## src/rtl/up_counter_mod.sv

```systemverilog
// up_counter_mod: modulo-MODULUS up counter with parallel load, synchronous
// clear, terminal-count flag and a registered wrap pulse (ovf).
// Control priority at each clock edge is clr > ld > cnt > hold.
// Build option: define UP_COUNTER_SAT_EN to select saturating mode. In that
// mode the counter holds at MODULUS-1 and ovf is tied low.
module up_counter_mod #(
    parameter int WIDTH   = 4,
    parameter int MODULUS = 16
) (
    input  logic             clk,
    input  logic             rst,
    input  logic [WIDTH-1:0] in,
    input  logic             ld,
    input  logic             cnt,
    input  logic             clr,
    output logic [WIDTH-1:0] count,
    output logic             tcount,
    output logic             ovf
);

    // Reject parameter sets outside the supported range at elaboration time.
    if (WIDTH < 1 || WIDTH > 16) begin : g_bad_width
        $fatal(1, "up_counter_mod: WIDTH=%0d outside 1..16", WIDTH);
    end
    if (MODULUS < 2 || MODULUS > (1 << WIDTH)) begin : g_bad_modulus
        $fatal(1, "up_counter_mod: MODULUS=%0d outside 2..2**WIDTH", MODULUS);
    end

    // Terminal value, held one bit wider so that comparisons never depend on
    // the natural 2**WIDTH rollover.
    localparam logic [WIDTH:0] TOP = (WIDTH + 1)'(MODULUS - 1);

    logic [WIDTH:0]   inc_w;
    logic [WIDTH:0]   in_w;
    logic             wrap;
    logic [WIDTH-1:0] count_d;
`ifndef UP_COUNTER_SAT_EN
    logic             ovf_d;
`endif

    // Terminal-count flag, decoded directly from the count register.
    always_comb begin
        tcount = ({1'b0, count} == TOP);
    end

    // Next-state logic: widened increment and load clamp, applied in
    // clr > ld > cnt priority order.
    always_comb begin
        inc_w   = {1'b0, count} + (WIDTH + 1)'(1);
        in_w    = {1'b0, in};
        wrap    = (inc_w > TOP);
        count_d = count;
`ifndef UP_COUNTER_SAT_EN
        ovf_d   = 1'b0;
`endif
        if (clr) begin
            count_d = '0;
        end else if (ld) begin
            count_d = (in_w > TOP) ? TOP[WIDTH-1:0] : in;
        end else if (cnt) begin
            if (!wrap) begin
                count_d = inc_w[WIDTH-1:0];
            end else begin
`ifdef UP_COUNTER_SAT_EN
                count_d = count;
`else
                count_d = '0;
                ovf_d   = 1'b1;
`endif
            end
        end
    end

    // Count register, cleared asynchronously by the active-low reset.
    always_ff @(posedge clk or negedge rst) begin
        if (!rst) begin
            count <= '0;
        end else begin
            count <= count_d;
        end
    end

`ifdef UP_COUNTER_SAT_EN
    // The counter never wraps in saturating mode, so ovf is constant low.
    always_comb begin
        ovf = 1'b0;
    end
`else
    // Wrap pulse register: high for exactly the cycle after a wrap.
    always_ff @(posedge clk or negedge rst) begin
        if (!rst) begin
            ovf <= 1'b0;
        end else begin
            ovf <= ovf_d;
        end
    end
`endif

endmodule
```

## config.mk

```make
export PLATFORM = asap7
export DESIGN_NAME = up_counter_mod
export DESIGN_NICKNAME = d
export VERILOG_FILES = /design/src/rtl/up_counter_mod.sv
export SDC_FILE = /design/constraint.sdc
export NUM_CORES = 1
export LEC_CHECK = 0
export BUFFER_PORTS_ARGS = -buffer_cell BUFx4_ASAP7_75t_R
export CAP_MARGIN = 10
export CORE_AREA = 1 1 5.1 5.3
export CORNER = TC
export DETAILED_ROUTE_END_ITERATION = 16
export DIE_AREA = 0 0 6.1 6.3
export PLACE_DENSITY = 0.64
export REMOVE_ABC_BUFFERS = 1
export SYNTH_ARGS = -nofsm -noshare
export SYNTH_HDL_FRONTEND = slang
export SYNTH_SLANG_ARGS = --single-unit
```

## constraint.sdc

```tcl
# times in ps, capacitances in fF
create_clock -name clk -period 150 [get_ports clk]
set_input_delay 7.5 -clock clk [delete_from_list [all_inputs] [get_ports clk]]
set_output_delay 7.5 -clock clk [all_outputs]
set_load 5 [all_outputs]
```

==> results of run 1 <==
-- layout by cell type, fill, tap and decap left out, drive strengths merged --
master,instances
AO211,1
XNOR2,1
TIEHI,5
NOR3,1
AND2,4
AO221,1
OA31,1
AND4,1
AO32,1
OR4,1
BUF,25
INV,8
AND3,4
OR3,1
OR2,2
AO21,2
NOR2,2
DFFASRHQN,5
-- through the flow --
stage                     area [sq um]  std cells  setup WS, ps
after floorplan                   5.09         41         -41.5
after global placement            7.57         87         -26.8
after detailed placement          7.57         87         -28.7
after CTS                         8.38         95         -41.9
after global routing              8.50         96         -46.4
final                             8.50         96         -42.6
-- routing by layer --
layer  GRT usage  wire length, microns  vias to the layer above
M5        0.0229                     5                        0
M1             -                     -                      176
M6             0                     0                        0
M7             0                     0                        -
M2        0.0660                    32                      201
M3        0.0749                    51                       33
M4        0.0252                    14                        9
-- area by class of cell --
class,instances,area [sq um],share of cell area
Timing Repair Buffer,21,2.23,0.262
Sequential cell,5,1.90,0.223
Clock buffer,4,0.292,0.0343
Multi-Input combinational cell,23,2.58,0.304
Tie cell,5,0.219,0.0257
Tap cell,30,0.875,0.103
Inverter,8,0.408,0.0480
-- sequential cells by signal (all words and copies together), names as in the netlist --
register	count
count	4
ovf	1
-- cell families (layout without fill, tap and decap cells) --
group	Yosys count	count (layout)	share of synthesized area
other cells	1	5	0.00865
buf+inv	9	33	0.107
simple gates	16	16	0.303
flops	5	5	0.375
compound gates	6	6	0.176
xor+xnor	1	1	0.0317
-- timing repair --
action	CTS	global route
resized for setup	10	1
setup endpoints to repair	10	10
pin swaps	4	1
setup buffers	2	1
hold endpoints to repair	5	0
hold buffers	2	0
-- critical path: cells and delay by family, from the launching register on --
family                 cells  cell delay, ps
flip-flops                 1              72
buffers and inverters      1              20
AND/OR/NAND/NOR            2              56
-- power by group --
| group | switching, mW | internal [mW] | total, mW |
|---|---|---|---|
| clock | 0.0159 | 0.0267 | 0.0426 |
| combinational | 0.0173 | 0.0213 | 0.0386 |
| sequential | 0.00206 | 0.0284 | 0.0304 |
-- final timing paths --
path / to
setup / recovery: tcount
hold / removal: ovf
setup reg to reg: count[2]
hold reg to reg: ovf
max in group asynchronous: count[3]
min in group asynchronous: count[2]
==> flow_summary.yaml, run 1 <==
grt:
  grt_pass1_vias: 410
  grt.total_usage: 0.0383
  grt_max_degree: 9
  grt_first_pass_wirelength_microns: 177
  overflow: 0
synthesis:
  seq_area_frac_synth: 0.375
  synthTopCellsByArea: "DFFASRHQNx1, AND2x2, AND3x1, AO211x2, INVx1"
  synth_top_flop_cell: "DFFASRHQNx1"
  ys_ff_latch: 5
  yosys_warnings: 1
  syn-cell-area_sq_um: 5.06
  syn_avg_cell_area_sq_um: 0.133
  synthTopCellsByCount: "DFFASRHQNx1, INVx1, AND2x2, AND3x1, INVx2"
  synth_area_leader_cell: "DFFASRHQNx1"
  yosys.area.top_type_share: 0.375
  yosysUniqueCellTypes: 20
  synthCells: 38
  async_flop_share: 1.00
worst_setup_path:
  worstSetupStartpointType: "flip-flop"
  timing.rr.start: "count[0]"
  cp.arrival_ps: 185
  path_max_fanout: 4
  r2r_cells: 4
  reg2reg_slack_ps: -32
  cp.required_ps: 143
  cp-end-kind: "output port"
  crit_start: "count[1]"
  crit_chain: "NOR2x1 -> AND3x2 -> BUFx6f"
  crit_slowest_cell: "DFFASRHQNx1"
  max_stage_delay_ps: 72
  crit_type: "flip-flop to output port"
placed_design:
  dp_hpwl_microns: 83.6
  port_buffers: 14
  gp_congestion: 0.480
die:
  die_w_microns: 6.10
  start_util: 0.308
  dieArea_sq_um: 38.4
  fp-row-count: 15
  core_sq_um: 16.4
  ios: 15
  die_height_microns: 6.30
cts:
  clk_latency_ps: 35
  cts_tree: "built"
  cts_num_sinks: 5
  path_clk_slew_ps: 12
  htreeDepth: 1
  cts_made_buffers: 3
  cts_root_buffer: "BUFx2"
  cts_max_path_buffers: 2
pwr:
  p_total_uw: 112
  powerDensity_nw_per_um2: 13100
  ir_drop_uv: 2810
  p_leak_nw: 7.04
sta:
  fin_worst_skew_ps: 1.61
  fmax_mhz: 5190
  finalSetupViolations: 8
  worst_slack_ps: -42.6
  timing_worst_slew_pin_value_ps: 44.0
  rsz0062_at_grt: "true"
  period_needed_ps: 193
  hold_ws_ps: 1.91
  slew-limit-headroom: 0.862
  finalHoldViolCount: 0
  timing.setup.tns_ps: -222
  maxSlewViolCount: 0
  min_period_over_period: 1.28
final_layout:
  diodes: 0
  fillerInstances: 93
  final_util: 0.518
  layout-drive-gt1-share: 0.591
  nets: 76
  area_growth_pct: 68.0
route:
  antenna_left: 0
  drt-vias-per-instance: 4.36
  drc: 0
  dr.first_iter.drc_count: 4
  vias: 419
  dr.pass1.iters: 2
  wirelength_microns: 104
  wl_per_cell_microns: 1.08
outcome:
  violations: "negative setup slack"
  status: "finished, violations left"
hold_path:
  worstHoldPathType: "input pin to flip-flop"
  min_from: "cnt"
  whs_path_depth: 2
job:
  drv_cap: 0
Power figures use the tool's default switching activity.
==> run 2: changes to the inputs <==
--- a/config.mk
+++ b/config.mk
@@ -10,4 +10,5 @@
 export CORE_AREA = 1 1 5.1 5.3
 export CORNER = TC
+export CTS_CLUSTER_SIZE = 24
 export DETAILED_ROUTE_END_ITERATION = 16
 export DIE_AREA = 0 0 6.1 6.3
==> constraint.sdc (replaced) <==
# times in ps, capacitances in fF
create_clock -name clk -period 150 [get_ports clk]
set_input_delay 15 -clock clk [delete_from_list [all_inputs] [get_ports clk]]
set_output_delay 15 -clock clk [all_outputs]
set_load 5 [all_outputs]
==> flow_summary.yaml, run 2 (synthesis gave the netlist of run 1 again) <==
route:
  wl_m2_microns: 31
  drt-vias-per-instance: 4.55
  wirelength_microns: 103
  dr.first_iter.drc_count: 4
  m3_length_microns: 51
  route.m4.wl_microns: 13
  dr.pass1.iters: 2
  antenna_left: 0
  wl_per_cell_microns: 1.04
  vias: 450
  drc: 0
grt:
  grt_max_degree: 9
  grt_pass1_vias: 436
  overflow: 0
  grt.total_usage: 0.0354
  grt_first_pass_wirelength_microns: 167
final_layout:
  largest_reg_flops: 4
  diodes: 0
  final_util: 0.536
  reg_top3: "count x4, ovf x1"
  regMostFlops: "count"
  nets: 79
  multiInputGateArea_sq_um: 2.58
  layout-drive-gt1-share: 0.623
  area_growth_pct: 73.8
  final_cell_mix: "BUFx4, BUFx3, BUFx2"
  fillerInstances: 80
  seq_area_sq_um: 1.90
placed_design:
  gp_congestion: 0.478
  place_ws_ps: -29.6
  dp_hpwl_microns: 82.8
  port_buffers: 14
sta:
  finalHoldViolCount: 0
  rsz0062_at_grt: "true"
  maxSlewViolCount: 0
  finalSetupViolations: 10
  min_period_over_period: 1.26
  fin_worst_skew_ps: 1.16
  timing_worst_slew_pin_value_ps: 33.2
  period_needed_ps: 189
  slew-limit-headroom: 0.896
  timing.setup.tns_ps: -241
  fmax_mhz: 5300
  worst_slack_ps: -38.8
pwr:
  p_total_uw: 114
  p_leak_nw: 7.54
  powerDensity_nw_per_um2: 12900
  ir_drop_uv: 3190
cts:
  path_clk_slew_ps: 12
  cts_tree: "built"
  cts_root_buffer: "BUFx2"
  htreeDepth: 1
  cts_num_sinks: 5
  cts_max_path_buffers: 2
  clk_latency_ps: 35
  cts_made_buffers: 3
die:
  die_w_microns: 6.10
  core_sq_um: 16.4
  fp-row-count: 15
  dieArea_sq_um: 38.4
  die_height_microns: 6.30
  ios: 15
  start_util: 0.308
worst_setup_path:
  cp.required_ps: 168
  timing.rr.start: "count[1]"
  crit_start: "count[1]"
  cp.arrival_ps: 207
  crit_type: "flip-flop to flip-flop"
  worst_r2r_endpoint: "count[1]"
  reg2reg_slack_ps: -39
  worstSetupStartpointType: "flip-flop"
  r2r_cells: 5
  path_max_fanout: 3
  cp-endpoint: "count[1]"
  cp-end-kind: "flip-flop"
outcome:
  status: "finished, violations left"
  violations: "negative setup slack"
hold_path:
  worstHoldPathType: "input pin to asynchronous set/reset pin"
job:
  drv_cap: 0
run 2: layer usage:
layer / vias to the layer above / track usage / part of all wire
M3: 37 / 0.0708 / 0.50
M1: 182 / - / -
M7: - / 0 / 0
M6: 0 / 0 / 0
M4: 9 / 0.0218 / 0.13
M2: 222 / 0.0567 / 0.30
M5: 0 / 0.0250 / 0.049
run 2: repair_timing:
item                                    4_1_cts  5_1_grt
endpoints found under the setup margin       10       11
hold buffers                                  2        0
pin swaps                                     4        1
setup buffers                                 3        3
endpoints found under the hold margin         5        0
cloned                                        0        0
gates resized for setup                      11        2
run 2: how the worst min path moves through the flow:
stage               start  endpoint  slack (ps)  depth (start not counted)
floorplan             rst  count[0]          -6                          0
global placement      rst  count[2]          15                          1
detailed placement    rst       ovf          15                          1
CTS                   rst  count[3]          10                          3
global route          cnt       ovf           9                          2
finish                rst       ovf           9                          3
run 2: cell type report:
cell class / instances / area share
Clock buffer: 4 / 0.0332
Multi-Input combinational cell: 23 / 0.294
Timing Repair Buffer: 24 / 0.285
Tie cell: 5 / 0.0249
Tap cell: 30 / 0.0995
Inverter: 8 / 0.0481
Sequential cell: 5 / 0.216
run 2: report_power, final:
part / switching (mW) / internal [mW] / total [mW]
Clock: 0.0157 / 0.0266 / 0.0423
Combinational: 0.0182 / 0.0231 / 0.0413
Sequential: 0.00175 / 0.0284 / 0.0301
run 2: metrics by stage:
step	area (sq um)	cells	hold WS [ps]
global placement	7.57	87	14.7
floorplan	5.09	41	-6.16
global route	8.79	99	8.86
finish	8.79	99	9.01
detailed placement	7.57	87	14.7
CTS	8.50	96	9.87
run 2: critical path, cell delays in order, from the launching register on:
cell and delay, ps:
DFFASRHQNx1 64, BUFx3 28, INVx2 9, BUFx3 16, AO211x2 21, AND4x2 33
==> run 3: changes to the inputs <==
PLACE_DENSITY = 0.62   (was 0.64)
clock period = 200 ps   (was 150 ps; I/O delays follow)
==> flow_summary.yaml, run 3 (synthesis gave the netlist of run 1 again) <==
grt:
  grt_pass1_vias: 466
  grt-busiest-layer: "M3"
  m2_usage: 0.0660
  overflow: 0
  grt.total_usage: 0.0399
  use_m3: 0.0732
  grt_first_pass_wirelength_microns: 181
  grt_use_m4: 0.0333
  grt_max_degree: 9
final_layout:
  layout.cells.non_filler: 95
  regMostFlops: "count"
  largest_reg_flops: 4
  final_common_cell: "BUFx4"
  final_cell_mix: "BUFx4, BUFx2, INVx1, DFFASRHQNx1, TIEHIx1"
  diodes: 0
  nets: 75
  area_growth_pct: 62.5
  reg_top3: "count x4, ovf x1"
  layout-drive-gt1-share: 0.585
cts:
  cts_root_buffer: "BUFx2"
  path_clk_slew_ps: 12
  cts_tree: "built"
  clk_latency_ps: 35
  cts_num_sinks: 5
  cts_made_buffers: 3
  htreeDepth: 1
  cts_max_path_buffers: 2
die:
  ios: 15
  start_util: 0.308
  fp-row-count: 15
  die_w_microns: 6.10
  dieArea_sq_um: 38.4
  die_height_microns: 6.30
  core_sq_um: 16.4
pwr:
  p_total_uw: 81.7
  ir_drop_uv: 2450
  p_leak_nw: 6.40
  powerDensity_nw_per_um2: 9940
sta:
  fin_worst_skew_ps: 1.32
  period_needed_ps: 195
  finalHoldViolCount: 0
  timing_worst_slew_pin_value_ps: 34.4
  rsz0062_at_grt: "true"
  maxSlewViolCount: 0
  fmax_mhz: 5140
  min_period_over_period: 0.973
  finalSetupViolations: 0
  slew-limit-headroom: 0.892
placed_design:
  dp.cells: 85
  port_buffers: 14
  dp_hpwl_microns: 84.8
  gp_congestion: 0.472
route:
  antenna_left: 0
  wl_per_cell_microns: 1.13
  drt-vias-per-instance: 4.44
  wirelength_microns: 107
  drc: 0
  dr.first_iter.drc_count: 5
  vias: 422
  dr.pass1.iters: 2
hold_path:
  worstHoldPathType: "input pin to asynchronous set/reset pin"
worst_setup_path:
  cp-end-kind: "output port"
  crit_start: "count[0]"
  path_max_fanout: 3
  crit_type: "flip-flop to output port"
  cp.arrival_ps: 175
  timing.rr.start: "count[0]"
  cp.required_ps: 180
  worstSetupStartpointType: "flip-flop"
outcome:
  status: "finished clean"
job:
  drv_cap: 0
## run 3: path summary, 6_finish.rpt
kind,slack (ps),cells past startpoint,to
min in group clk,15,2,ovf
setup / recovery,5,3,tcount
setup reg to reg,16,4,count[2]
hold reg to reg,89,3,ovf
max in group asynchronous,171,3,count[2]
hold / removal,15,3,count[3]
## run 3: routing by layer
metal / up-vias / routed length [microns]
M1: 174 / -
M2: 218 / 36
M3: 21 / 50
M4: 9 / 10
M5: 0 / 8
M6: 0 / 0
M7: - / 0
## run 3: timing repair
item                                    4_1_cts  5_1_grt
endpoints found under the hold margin         5        0
gates resized for setup                       1        1
pin swaps                                     1        1
setup buffers                                 4        0
hold buffers                                  2        0
endpoints found under the setup margin        1        1
## run 3: stage by stage
stage	utilization	setup TNS, ps	setup slack [ps]	cell area, sq um	hold slack (ps)
floorplan	-	0	8.50	5.09	-1.16
global placement	0.451	0	20.4	7.39	19.9
detailed placement	0.451	0	18.1	7.39	19.9
CTS	0.500	0	2.69	8.19	14.1
global route	0.501	-0.972	-0.972	8.22	13.5
finish	0.501	0	5.46	8.22	14.5
## run 3: cell type report
cell class / count / area (sq um)
multi-input cells: 23 / 2.58
flip-flops and latches: 5 / 1.90
inverters: 8 / 0.394
well taps: 30 / 0.875
repair buffers: 20 / 1.97
clock buffers: 4 / 0.292
tie cells: 5 / 0.219
fillers: 101 / 8.18
## run 3: report_power, final
group	internal (mW)	switching [mW]	total (mW)
clock network	0.0200	0.0122	0.0322
registers	0.0213	0.00124	0.0225
logic	0.0143	0.0127	0.0269
total	0.0555	0.0262	0.0817
## run 3: critical path: stages, from the launching register on
cell and delay (ps):
DFFASRHQNx1 63, NOR2x1 21, AND3x2 33, BUFx6f 20
